## config.mk

```make
export PLATFORM = asap7
export DESIGN_NAME = enc8x3_scan
export DESIGN_NICKNAME = d
export VERILOG_FILES = /design/src/rtl/enc8x3_scan.sv
export SDC_FILE = /design/constraint.sdc
export NUM_CORES = 1
export LEC_CHECK = 0
export ABC_AREA = 1
export BUFFER_PORTS_ARGS = -buffer_cell BUFx4_ASAP7_75t_R
export CAP_MARGIN = 0
export CORE_ASPECT_RATIO = 0.9
export CORE_UTILIZATION = 50
export CORNER = BC
export CTS_BUF_LIST = BUFx8_ASAP7_75t_R
export CTS_CLUSTER_SIZE = 40
export DETAILED_ROUTE_END_ITERATION = 12
export HOLD_SLACK_MARGIN = 15.0
export PLACE_DENSITY = 0.79
export SYNTH_ARGS = -nofsm -noshare
export SYNTH_HDL_FRONTEND = slang
export SYNTH_SLANG_ARGS = --single-unit
```

## constraint.sdc

```tcl
# times in ps, capacitances in fF
create_clock -name clk -period 169 [get_ports clk]
set_input_delay 25.35 -clock clk [delete_from_list [all_inputs] [get_ports clk]]
set_output_delay 25.35 -clock clk [all_outputs]
set_load 1 [all_outputs]
```

## src/rtl/enc8x3_scan.sv

```systemverilog
// rtl/enc8x3_scan.sv - sequential 8-to-3 encoder emitting one index per set request bit
// Optional macro ENC_COUNT_EN: registers the popcount of each accepted vector on vec_count.
module enc8x3_scan #(
   parameter bit LSB_FIRST = 1'b1
) (
   input  logic       clk,
   input  logic       rst_n,
   input  logic [7:0] in_vec,
   input  logic       in_valid,
   output logic       in_ready,
   output logic [2:0] code,
   output logic       code_valid,
   input  logic       code_ready,
   output logic       code_last,
   output logic       zero_vec,
   output logic [3:0] vec_count
);

   typedef enum logic {IDLE, SCAN} state_t;

   state_t     state_q, state_d;
   logic [7:0] pending_q, pending_d;
   logic       zero_q, zero_d;
   logic [2:0] sel_idx;
   logic       sel_last;

   // Later loop iterations overwrite earlier ones, so the scan direction sets the priority.
   always_comb begin
      sel_idx = 3'd0;
      if (LSB_FIRST) begin
         for (int i = 7; i >= 0; i--) begin
            if (pending_q[i]) sel_idx = 3'(i);
         end
      end else begin
         for (int i = 0; i < 8; i++) begin
            if (pending_q[i]) sel_idx = 3'(i);
         end
      end
   end

   assign sel_last = (pending_q != 8'h00) && ((pending_q & (pending_q - 8'd1)) == 8'h00);

   always_comb begin
      state_d    = state_q;
      pending_d  = pending_q;
      zero_d     = 1'b0;
      in_ready   = 1'b0;
      code_valid = 1'b0;
      code       = 3'd0;
      code_last  = 1'b0;
      case (state_q)
         IDLE: begin
            in_ready = 1'b1;
            if (in_valid) begin
               if (in_vec != 8'h00) begin
                  pending_d = in_vec;
                  state_d   = SCAN;
               end else begin
                  zero_d = 1'b1;
               end
            end
         end
         SCAN: begin
            code_valid = 1'b1;
            code       = sel_idx;
            code_last  = sel_last;
            if (code_ready) begin
               pending_d = pending_q & ~(8'b1 << sel_idx);
               if (sel_last) state_d = IDLE;
            end
         end
         default: state_d = IDLE;
      endcase
   end

   always_ff @(posedge clk or negedge rst_n) begin
      if (!rst_n) begin
         state_q   <= IDLE;
         pending_q <= 8'h00;
         zero_q    <= 1'b0;
      end else begin
         state_q   <= state_d;
         pending_q <= pending_d;
         zero_q    <= zero_d;
      end
   end

   assign zero_vec = zero_q;

`ifdef ENC_COUNT_EN
   logic [3:0] count_q;
   logic [3:0] popcnt;

   always_comb begin
      popcnt = 4'd0;
      for (int i = 0; i < 8; i++) begin
         popcnt = popcnt + 4'(in_vec[i]);
      end
   end

   always_ff @(posedge clk or negedge rst_n) begin
      if (!rst_n) begin
         count_q <= 4'd0;
      end else if (in_valid && in_ready) begin
         count_q <= popcnt;
      end
   end

   assign vec_count = count_q;
`else
   assign vec_count = 4'd0;
`endif

endmodule

```

==> results of run 1 <==
-- cells in the mapped netlist --
| cell | number | area (µm²) |
|---|---|---|
| NAND3x1 | 1 | 0.160 |
| TIELOx1 | 1 | 0.0437 |
| OAI21x1 | 16 | 1.87 |
| NOR2x1 | 5 | 0.437 |
| INVx2 | 3 | 0.175 |
| AND2x2 | 7 | 0.612 |
| INVx3 | 1 | 0.0729 |
| NOR3x1 | 3 | 0.481 |
| AOI21x1 | 3 | 0.350 |
| NOR2x2 | 1 | 0.146 |
| NAND2x2 | 5 | 0.729 |
| AND3x1 | 6 | 0.525 |
| TIEHIx1 | 1 | 0.0437 |
| INVx1 | 14 | 0.612 |
| MAJx2 | 1 | 0.131 |
| NAND2x1 | 8 | 0.700 |
| AO21x1 | 12 | 1.05 |
| BUFx6f | 1 | 0.146 |
| BUFx2 | 5 | 0.365 |
| AND2x4 | 1 | 0.146 |
| OA21x2 | 2 | 0.204 |
| DFFASRHQNx1 | 10 | 3.79 |
-- worst max-delay path, stage by stage, from the launching register on --
cell	delay (ps)
DFFASRHQNx1	50
NAND2x2	17
NOR2x2	14
NAND2x1	11
OAI21x1	11
NAND2x1	17
NOR3x1	11
BUFx4f	14
-- cell families after synthesis --
kind of cell | count (synthesis) | synth area share
DFF | 10 | 0.296
adders and majority gates | 1 | 0.0103
buffers and inverters | 24 | 0.107
other | 2 | 0.00684
and+or+nand+nor | 37 | 0.308
AOI/OAI and AO/OA | 33 | 0.271
-- cell usage in the layout (no fill, tap or decap), types with 4 or more instances in the layout --
master	count
AND3x1	6
BUFx4	14
BUFx4f	4
NAND2x2	5
NOR2x1	5
AND2x2	7
TIEHIx1	10
OAI21x1	16
TIELOx1	4
NAND2x1	8
DFFASRHQNx1	10
BUFx3	20
INVx1	12
INVx2	4
AO21x1	12
-- final cells by class --
class,count,area [µm²]
Tie cell,14,0.612
Sequential cell,10,3.79
Fill cell,120,5.92
Tap cell,34,0.991
Timing Repair Buffer,42,4.01
Inverter,18,0.904
Clock buffer,3,0.525
Multi-Input combinational cell,71,7.54
-- where the power goes --
part	switching, mW	internal (mW)
Clock	0.0321	0.0801
Combinational	0.366	0.370
Sequential	0.0400	0.128
Total	0.438	0.578
-- layer usage --
layer / vias to the layer above / GRT usage / routed length [µm]
M1: 427 / - / -
M2: 548 / 0.150 / 89
M3: 67 / 0.155 / 142
M4: 19 / 0.0260 / 30
M5: 0 / 0.0362 / 16
M6: 0 / 0 / 0
M7: - / 0 / 0
-- worst max path at each step --
stage                     depth (start not counted)   endpoint  slack, ps
after floorplan                                   6  code_last       -0.8
after global placement                            6  code_last         -3
after detailed placement                          7  code_last         -5
after CTS                                         7  code_last        -37
after global routing                              7  code_last        -40
final                                             7  code_last        -36
-- flip-flops by register name (all words and copies together) (netlist names) --
register,cells
pending_q,8
state_q,1
zero_vec,1
-- metrics by stage --
stage | instances | power [mW] | hold WS (ps) | worst slack (ps)
after floorplan | 119 | 0.652 | 8.45 | -0.842
after global placement | 182 | 0.860 | 34.0 | -3.38
after detailed placement | 182 | 0.869 | 34.2 | -5.31
after CTS | 191 | 1.00 | 21.8 | -37.5
after global routing | 192 | 1.05 | 22.4 | -39.7
final | 192 | 1.02 | 21.7 | -35.6
-- what timing repair did --
action                     CTS  global route
setup endpoints to repair    5             6
hold buffers                 3             0
resized for setup            3             4
hold endpoints to repair    11             0
setup buffers                4             3
pin swaps                   11             6
==> results.md, run 1 <==
• **number of endpoints with negative hold slack in the final report** 0
• **router iterations before antenna repair** 3
• **final standard cell area without fillers** 18.4 µm²
• **global-route total usage across every layer** 0.0751
• **number of buffers inserted by port buffering** 18
• **worst-path maximum fanout** 3
• **routed length per instance** 1.44 µm
• **I/O pin count** 23
• **reg-to-reg endpoint** state_q
• **height of the chip** 6.80 µm
• **launch point of the worst hold path** code_ready
• **detailed-route DRC error count** 0
• **count of pins over their slew limit** 0
• **sequential fraction of the synthesis area** 0.296
• **kind of end point of the critical path** output pin
• **detailed-route wire length** 277 µm
• **Routed Antenna Nets** 0
• **layout overhead on the synthesized area** 43.7%
• **number of cell rows** 17
• **vias per cell** 5.53
• **count of cells along the worst hold path** 4
• **maximum number of buffers from clock root to sink** 2
• **htree depth** 1
• **failing checks** setup timing
• **final worst path period share** 1.21
• **Layout Skew** 0.706 ps
• **Core Footprint** 24.3 µm²
• **ant diodes** 0
• **syn avg cell area** 0.120 µm²
• **worst min path class** primary input to register
• **CTS Buf Count** 3
• **startpoint types** register
• **number of global-route vias before repair** 1074
• **peak clock frequency supported by timing** 4890 MHz
• **endpoint required time on the critical path** 144 ps
• **remaining max-slew budget at the tightest pin** 0.874
• **slew at the pin with the worst max-slew slack** 40.5 ps
• **post-synthesis cell type count** 22
• **Register-to-Register Path Depth** 8
• **critical path startpoint** pending_q[2]
• **Setup Crit Path Kind** register to output pin
• **clock tree from TritonCTS** built
• **instance count of the mapped netlist** 107
• **root buffer cell** BUFx8
• **pin count of the biggest net entering global routing** 11
• **static leakage** 10.5 nW
• **critical path arrival** 179 ps
• **destination of the worst hold path** state_q
• **Placement Cell Area** 17.2 µm²
• **worst voltage drop across the vdd grid** 21.8 mV
• **total setup violations reported at the end of the flow** 6
• **synthesis-stage register bit count** 10
• **worst setup slack after layout** -35.6 ps
• **DR vias** 1061
• **Pwr Density** 55300 nW/µm²
• **synthesis warning total** 1
• **horizontal extent of the die** 7.33 µm
• **sink count of the clock tree** 10
• **total gr overflow** 0
• **first-pass GRT wire length** 452 µm
• **Reg clk slew, reported paths** 8 ps
• **share of final-layout standard cells stronger than drive strength 1** 0.430
• **global placer's final weighted congestion** 0.474
• **floorplan die area** 49.8 µm²
• **DRC marker count from the first detailed-route iteration** 7
• **setup slack of the most critical reg-to-reg path** -2 ps
• **final critical delay including setup and external delays** 205 ps
• **max-cap violations** 0
• **area of the mapped netlist** 12.8 µm²
• **clock network latency to the later pin of the worst-skew pair** 32 ps
• **final-stage net count** 172
• **post-DP HPWL** 229 µm
• **unrepaired setup endpoints after global routing** true
• **share of the core filled with cells** 0.756
• **R2R Path Start** pending_q[2]
• **starting density of the core** 0.526
• **setup TNS** -85.2 ps
• **run status** finished with violations
(Power assumes the default switching activity.)
==> inputs of run 2 (changes only) <==
==> config.mk (replaced) <==
export PLATFORM = asap7
export DESIGN_NAME = enc8x3_scan
export DESIGN_NICKNAME = d
export VERILOG_FILES = /design/src/rtl/enc8x3_scan.sv
export SDC_FILE = /design/constraint.sdc
export NUM_CORES = 1
export LEC_CHECK = 0
export BUFFER_PORTS_ARGS = -buffer_cell BUFx4_ASAP7_75t_R
export CAP_MARGIN = 0
export CORE_ASPECT_RATIO = 0.9
export CORE_UTILIZATION = 48
export CORNER = BC
export CTS_BUF_LIST = BUFx8_ASAP7_75t_R
export CTS_CLUSTER_SIZE = 40
export DETAILED_ROUTE_END_ITERATION = 12
export HOLD_SLACK_MARGIN = 15.0
export PLACE_DENSITY = 0.78
export SKIP_LAST_GASP = 1
export SYNTH_ARGS = -nofsm -noshare
export SYNTH_HDL_FRONTEND = slang
export SYNTH_SLANG_ARGS = --single-unit
==> run 2 against run 1 <==
  * The flow still finishes with violations (setup timing)
  * Worst hold slack worse by 6.6 ps
  * Die area is 11% lower
  * Critical path depth down 1
  * Cell count shrank 15%
  * Worst setup slack lost 15 ps
  * Highest routed layer unchanged
  * Largest power group unchanged
  * Maximum frequency is 7.0% lower
  * Wire length fell by 14%
  * Sequential share of layout area rose by 3.3 points
  * Cell area fell by 14%
  * Register-to-register slack gained 5 ps
  * Sequential cell count is the same
==> results.md, run 2 <==
• **final cell count without fillers** 164, -15%
• **share of the core filled with cells** 0.756, about the same
• **DRC marker count from the first detailed-route iteration** 23, +16
• **Synth area leader** DFFASRHQNx1
• **vias per cell** 5.83, +5.5%
• **final critical delay including setup and external delays** 220 ps, +15.4 ps
• **startpoint types** register
• **run status** finished with violations
• **number of endpoints with negative hold slack in the final report** 0, unchanged
• **maximum number of buffers from clock root to sink** 2, unchanged
• **synthesis-stage register bit count** 10, unchanged
• **peak clock frequency supported by timing** 4550 MHz, -7.0%
• **commonest cells after routing, fill and taps aside** BUFx3 (18), BUFx4 (15), AO21x1 (10), DFFASRHQNx1 (10), TIEHIx1 (10)
• **CP Capture Point** code_last
• **kind of end point of the critical path** output pin
• **portion of synthesized cell area occupied by the leading cell type** 0.362, +0.0657
• **amount of wire on M3 after detailed routing** 126 µm, -11%
• **reg-to-reg endpoint** state_q
• **number of cell rows** 16, -1
• **instance count of the mapped netlist** 81, -24%
• **syn avg cell area** 0.129 µm², +8.1%
• **Register-to-Register Path Depth** 6, -2
• **share of final-layout standard cells stronger than drive strength 1** 0.417, -0.0137
• **synthesis warning total** 1, unchanged
• **worst voltage drop across the vdd grid** 21.6 mV, -1.1%
• **setup slack of the most critical reg-to-reg path** 4 ps, +5 ps
• **commonest non-fill, non-tap cell in the layout** BUFx3
• **largest reg by FF count** pending_q
• **Reg clk slew, reported paths** 8 ps, about the same
• **height of the chip** 6.43 µm, -5.4%
• **global placer's final weighted congestion** 0.477, +0.68%
• **Pwr Density** 59400 nW/µm², +7.4%
• **router iterations before antenna repair** 3, unchanged
• **root buffer cell** BUFx8
• **CTS Buf Count** 3, unchanged
• **slew at the pin with the worst max-slew slack** 74.1 ps, +33.6 ps
• **first-pass GRT wire length** 414 µm, -8.4%
• **pin count of the biggest net entering global routing** 11, unchanged
• **floorplan die area** 44.5 µm², -11%
• **starting density of the core** 0.499, -0.0278
• **post-synthesis cell type count** 25, +14%
• **worst setup slack after layout** -50.9 ps, -15.4 ps
• **sequential fraction of the synthesis area** 0.362, +0.0657
• **detailed-route wire length** 239 µm, -14%
• **total gr overflow** 0, unchanged
• **DR vias** 956, -9.9%
• **clock tree from TritonCTS** built
• **detailed-route DRC error count** 0, unchanged
• **max FFs per register** 8, unchanged
• **total number of cells along the worst setup path** 6, -1
• **I/O pin count** 23, unchanged
• **total placed cells including tap cells** 149, -18%
• **Core Footprint** 21.0 µm², -14%
• **static leakage** 8.85 nW, -16%
• **CP cell instances** AND4x2 > XNOR2x1 > AND4x1 > OR4x1 > AND3x2 > BUFx6f
• **remaining max-slew budget at the tightest pin** 0.768, -0.105
• **Detail Route M4 WL** 22 µm, -27%
• **most frequently used flop master after synthesis** DFFASRHQNx1
• **minimum hold slack** 15.1 ps, -6.58 ps
• **fraction of synthesis flops using an asynchronous set or reset pin** 1.00, unchanged
• **final-layout fill cell count** 111, -7.5%
• **area of the mapped netlist** 10.5 µm², -18%
• **count of buffering cells on the critical path with inverters included** 1, unchanged
• **count of cells along the worst hold path** 2, -2
• **cell with the largest stage delay on the worst path** DFFASRHQNx1
• **horizontal extent of the die** 6.92 µm, -5.6%
• **Post-synth top cells** AO21x1 (10), DFFASRHQNx1 (10), INVx1 (9)
• **number of global-route vias before repair** 960, -11%
• **final worst path period share** 1.30, +0.0909
• **M2 Wirelength** 79 µm, -11%
• **number of buffers inserted by port buffering** 18, unchanged
• **largest stage delay on the critical path** 42 ps, -8 ps
• **count of pins over their slew limit** 0, unchanged
• **total setup violations reported at the end of the flow** 4, -2
• **failing checks** setup timing
• **Layout Skew** 0.550 ps, -0.156 ps
• **critical path arrival** 195 ps, +15 ps
• **max-cap violations** 0, unchanged
• **critical path startpoint** pending_q[3]
• **post-DP HPWL** 186 µm, -19%
• **synth top area cells** DFFASRHQNx1 (36%), AO21x1 (8.4%), OAI21x1 (7.8%)
• **layout overhead on the synthesized area** 51.5%
• **Routed Antenna Nets** 0, unchanged
• **R2R Path Start** pending_q[3]
• **endpoint required time on the critical path** 144 ps, about the same
• **htree depth** 1, unchanged
• **final-stage net count** 146, -15%
• **Setup Crit Path Kind** register to output pin
• **ant diodes** 0, unchanged
• **clock network latency to the later pin of the worst-skew pair** 32 ps, about the same
• **dominant delay contributor by cell family on the critical path** simple AND/OR/NAND/NOR gates
• **unrepaired setup endpoints after global routing** true
• **routed length per instance** 1.46 µm, +1.0%
• **worst-path maximum fanout** 3, unchanged
• **worst min path class** primary input to register
• **global-route total usage across every layer** 0.0726, -0.00242
• **sink count of the clock tree** 10, unchanged
-- run 2: cell types whose count changed in the layout (fill, tap and decap cells not counted), moves of 4 or more --
| cell | change |
|---|---|
| OAI21x1 | -9 |
| NAND2x2 | -5 |
| AND2x2 | -5 |
| AND4x1 | +5 |
| BUFx2 | +5 |
| NAND2x1 | -5 |
| AO22x1 | +4 |
| INVx2 | -4 |
-- run 2: layout make-up --
class	instances	area [µm²]	area share
Sequential cell	10	3.79	0.239
Tie cell	14	0.612	0.0386
Tap cell	32	0.933	0.0588
Multi-Input combinational cell	52	5.51	0.347
Clock buffer	3	0.525	0.0331
Timing Repair Buffer	44	4.10	0.258
Inverter	9	0.394	0.0248
-- run 2: timing repair --
action | 4_1_cts | 5_1_grt
hold buffers | 8 | 0
pin swaps | 10 | 3
hold endpoints to repair | 16 | 0
setup buffers | 4 | 0
endpoints found under the setup margin | 4 | 4
gates resized for setup | 5 | 1
-- run 2: kinds of logic after synthesis --
logic type      synth area share
fa+ha+maj                 0.0125
xor+xnor                  0.0167
compound gates             0.270
simple gates               0.221
buf+inv                    0.109
flops                      0.362
other cells              0.00836
-- run 2: per-layer routing --
layer / part of all wire / up-vias / track usage
M1: - / 371 / -
M2: 0.33 / 513 / 0.142
M3: 0.53 / 56 / 0.160
M4: 0.092 / 16 / 0.0211
M5: 0.042 / 0 / 0.0280
M6: 0 / 0 / 0
M7: 0 / - / 0
-- run 2: how the worst min path moves through the flow --
stage,startpoint,end,slack (ps)
2_1_floorplan,rst_n,pending_q[0],8
3_3_place_gp,rst_n,pending_q[1],34
3_5_place_dp,rst_n,pending_q[1],34
4_1_cts,in_vec[7],pending_q[7],15
5_1_grt,in_vec[7],pending_q[7],16
6_report,in_vec[7],pending_q[7],15
-- run 2: per-stage QoR --
stage	power, mW	area, µm²	setup TNS, ps	setup slack (ps)
floorplan	0.583	11.0	-22.4	-22.4
global placement	0.765	14.2	-22.6	-20.7
detailed placement	0.772	14.2	-26.8	-22.9
CTS	0.933	15.8	-106	-51.2
global route	0.973	15.9	-121	-54.2
finish	0.942	15.9	-109	-50.9
-- run 2: report_power, final --
group / internal (mW) / total, mW / switching (mW)
sequential: 0.134 / 0.163 / 0.0297
clock: 0.0801 / 0.112 / 0.0315
combinational: 0.383 / 0.667 / 0.284
==> inputs of run 3 (changes only) <==
--- a/config.mk
+++ b/config.mk
@@ -5,16 +5,17 @@
 export SDC_FILE = /design/constraint.sdc
 export NUM_CORES = 1
 export LEC_CHECK = 0
+export ABC_AREA = 1
 export BUFFER_PORTS_ARGS = -buffer_cell BUFx4_ASAP7_75t_R
 export CAP_MARGIN = 0
 export CORE_ASPECT_RATIO = 0.9
-export CORE_UTILIZATION = 48
+export CORE_UTILIZATION = 50
 export CORNER = BC
 export CTS_BUF_LIST = BUFx8_ASAP7_75t_R
 export CTS_CLUSTER_SIZE = 40
 export DETAILED_ROUTE_END_ITERATION = 12
 export HOLD_SLACK_MARGIN = 15.0
-export PLACE_DENSITY = 0.78
+export PLACE_DENSITY = 0.79
 export SKIP_LAST_GASP = 1
 export SYNTH_ARGS = -nofsm -noshare
 export SYNTH_HDL_FRONTEND = slang
==> run 3 against run 2 <==
  * The flow still finishes with violations (setup timing)
  * Core utilization about the same
  * Die area up 12%
  * Cell area up 16%
  * Clock power about the same
  * Combinational power up 10%
  * Sequential power up 3%
  * Critical endpoint unchanged
  * Largest power group unchanged
==> results.md, run 3 (synthesis results as in run 1) <==
• **critical path startpoint** pending_q[2]
• **peak clock frequency supported by timing** 4890 MHz, +7.5%
• **commonest cells after routing, fill and taps aside** BUFx3 (20), OAI21x1 (16), BUFx4 (15), INVx1 (12), AO21x1 (12)
• **worst setup slack after layout** -35.6 ps, +15.4 ps
• **Register-to-Register Path Depth** 8, +2
• **first-pass GRT wire length** 452 µm, +9.2%
• **CTS Buf Count** 3, unchanged
• **setup TNS** -88.9 ps, +20.2 ps
• **worst-path maximum fanout** 3, unchanged
• **Core Footprint** 24.3 µm², +16%
• **vias per cell** 5.53, -5.2%
• **max FFs per register** 8, unchanged
• **sink count of the clock tree** 10, unchanged
• **total placed cells including tap cells** 182, +22%
• **root buffer cell** BUFx8
• **I/O pin count** 23, unchanged
• **final-stage net count** 172, +18%
• **Layout Skew** 0.706 ps, +0.156 ps
• **Reg clk slew, reported paths** 8 ps, about the same
• **commonest non-fill, non-tap cell in the layout** BUFx3
• **failing checks** setup timing
• **startpoint types** register
• **setup slack of the most critical reg-to-reg path** -2 ps, -5 ps
• **worst setup slack before clock tree synthesis** -5.31 ps, +17.6 ps
• **run status** finished with violations
• **pin count of the biggest net entering global routing** 11, unchanged
• **detailed-route DRC error count** 0, unchanged
• **largest reg by FF count** pending_q
• **remaining max-slew budget at the tightest pin** 0.874, +0.105
• **routed length per instance** 1.45 µm, -0.65%
• **global-route total usage across every layer** 0.0751, +0.00242
• **footprint of the multi-input gates** 7.54 µm², +37%
• **final worst path period share** 1.21, -0.0909
• **count of pins over their slew limit** 0, unchanged
• **number of endpoints with negative hold slack in the final report** 0, unchanged
• **height of the chip** 6.80 µm, +5.7%
• **static leakage** 10.5 nW, +18%
• **kind of end point of the critical path** output pin
• **worst voltage drop across the vdd grid** 21.8 mV, +1.1%
• **floorplan die area** 49.8 µm², +12%
• **number of global-route vias before repair** 1074, +12%
• **starting density of the core** 0.526, +0.0278
• **reg-to-reg endpoint** state_q
• **R2R Path Start** pending_q[2]
• **clock tree from TritonCTS** built
• **number of buffers inserted by port buffering** 18, unchanged
• **Sequential Area** 3.79 µm², unchanged
• **endpoint required time on the critical path** 144 ps, about the same
• **worst min path class** primary input to register
• **minimum hold slack** 21.7 ps, +6.58 ps
• **Pwr Density** 55300 nW/µm², -6.9%
• **unrepaired setup endpoints after global routing** true
• **slew at the pin with the worst max-slew slack** 40.5 ps, -33.6 ps
• **layout overhead on the synthesized area** 43.6%
• **Placement Cell Area** 17.2 µm², +21%
• **Setup Crit Path Kind** register to output pin
• **total setup violations reported at the end of the flow** 6, +2
• **Routed Antenna Nets** 0, unchanged
• **DR vias** 1061, +11%
• **detailed-route wire length** 278 µm, +16%
• **maximum number of buffers from clock root to sink** 2, unchanged
• **number of cell rows** 17, +1
• **final-layout fill cell count** 119, +7.2%
• **htree depth** 1, unchanged
• **router iterations before antenna repair** 3, unchanged
• **final critical delay including setup and external delays** 205 ps, -15.4 ps
• **total gr overflow** 0, unchanged
• **post-DP HPWL** 229 µm, +23%
• **CP Capture Point** code_last
• **share of final-layout standard cells stronger than drive strength 1** 0.430, +0.0137
• **final cell count without fillers** 192, +17%
• **DRC marker count from the first detailed-route iteration** 7, -70%
• **global placer's final weighted congestion** 0.474, -0.67%
• **critical path arrival** 179 ps, -15 ps
• **ant diodes** 0, unchanged
• **final standard cell area without fillers** 18.4 µm², +16%
• **horizontal extent of the die** 7.33 µm, +5.9%
• **max-cap violations** 0, unchanged
• **clock network latency to the later pin of the worst-skew pair** 32 ps, about the same
run 3: worst max-delay path, stage by stage (launching register included):
cell and delay, ps:
DFFASRHQNx1 50, NAND2x2 17, NOR2x2 14, NAND2x1 11, OAI21x1 11, NAND2x1 17
NOR3x1 11, BUFx4f 14
run 3: how the worst min path moves through the flow:
stage                     from            to  slack, ps  cells after the start
floorplan                rst_n  pending_q[0]          8                      0
global placement         rst_n      zero_vec         34                      1
detailed placement       rst_n      zero_vec         34                      1
CTS                      rst_n      zero_vec         22                      3
global route        code_ready       state_q         22                      4
finish              code_ready       state_q         22                      4
run 3: layer usage:
metal	wire length (µm)	GRT usage
M2	89	0.150
M6	0	0
M3	142	0.155
M5	16	0.0362
M4	30	0.0260
M7	0	0
run 3: per-stage QoR:
stage / total power [mW] / utilization
after floorplan: 0.652 / -
after global placement: 0.860 / 0.707
after detailed placement: 0.869 / 0.707
after CTS: 1.00 / 0.750
after global routing: 1.05 / 0.756
final: 1.01 / 0.756
run 3: area by class of cell:
class                           count  area share
Sequential cell                    10       0.207
Clock buffer                        3      0.0286
Timing Repair Buffer               42       0.218
Multi-Input combinational cell     71       0.411
Inverter                           18      0.0492
Tap cell                           34      0.0540
Tie cell                           14      0.0334
run 3: power breakdown:
group / internal, mW / switching [mW] / total (mW)
clock: 0.0801 / 0.0321 / 0.112
combinational: 0.370 / 0.365 / 0.735
sequential: 0.128 / 0.0400 / 0.168
total: 0.578 / 0.437 / 1.01
run 3: repair_timing:
| action | 4_1_cts | 5_1_grt |
|---|---|---|
| hold buffers | 3 | 0 |
| setup buffers | 4 | 3 |
| hold endpoints to repair | 11 | 0 |
| gates resized for setup | 2 | 4 |
| setup endpoints to repair | 5 | 6 |
| pin swaps | 11 | 6 |
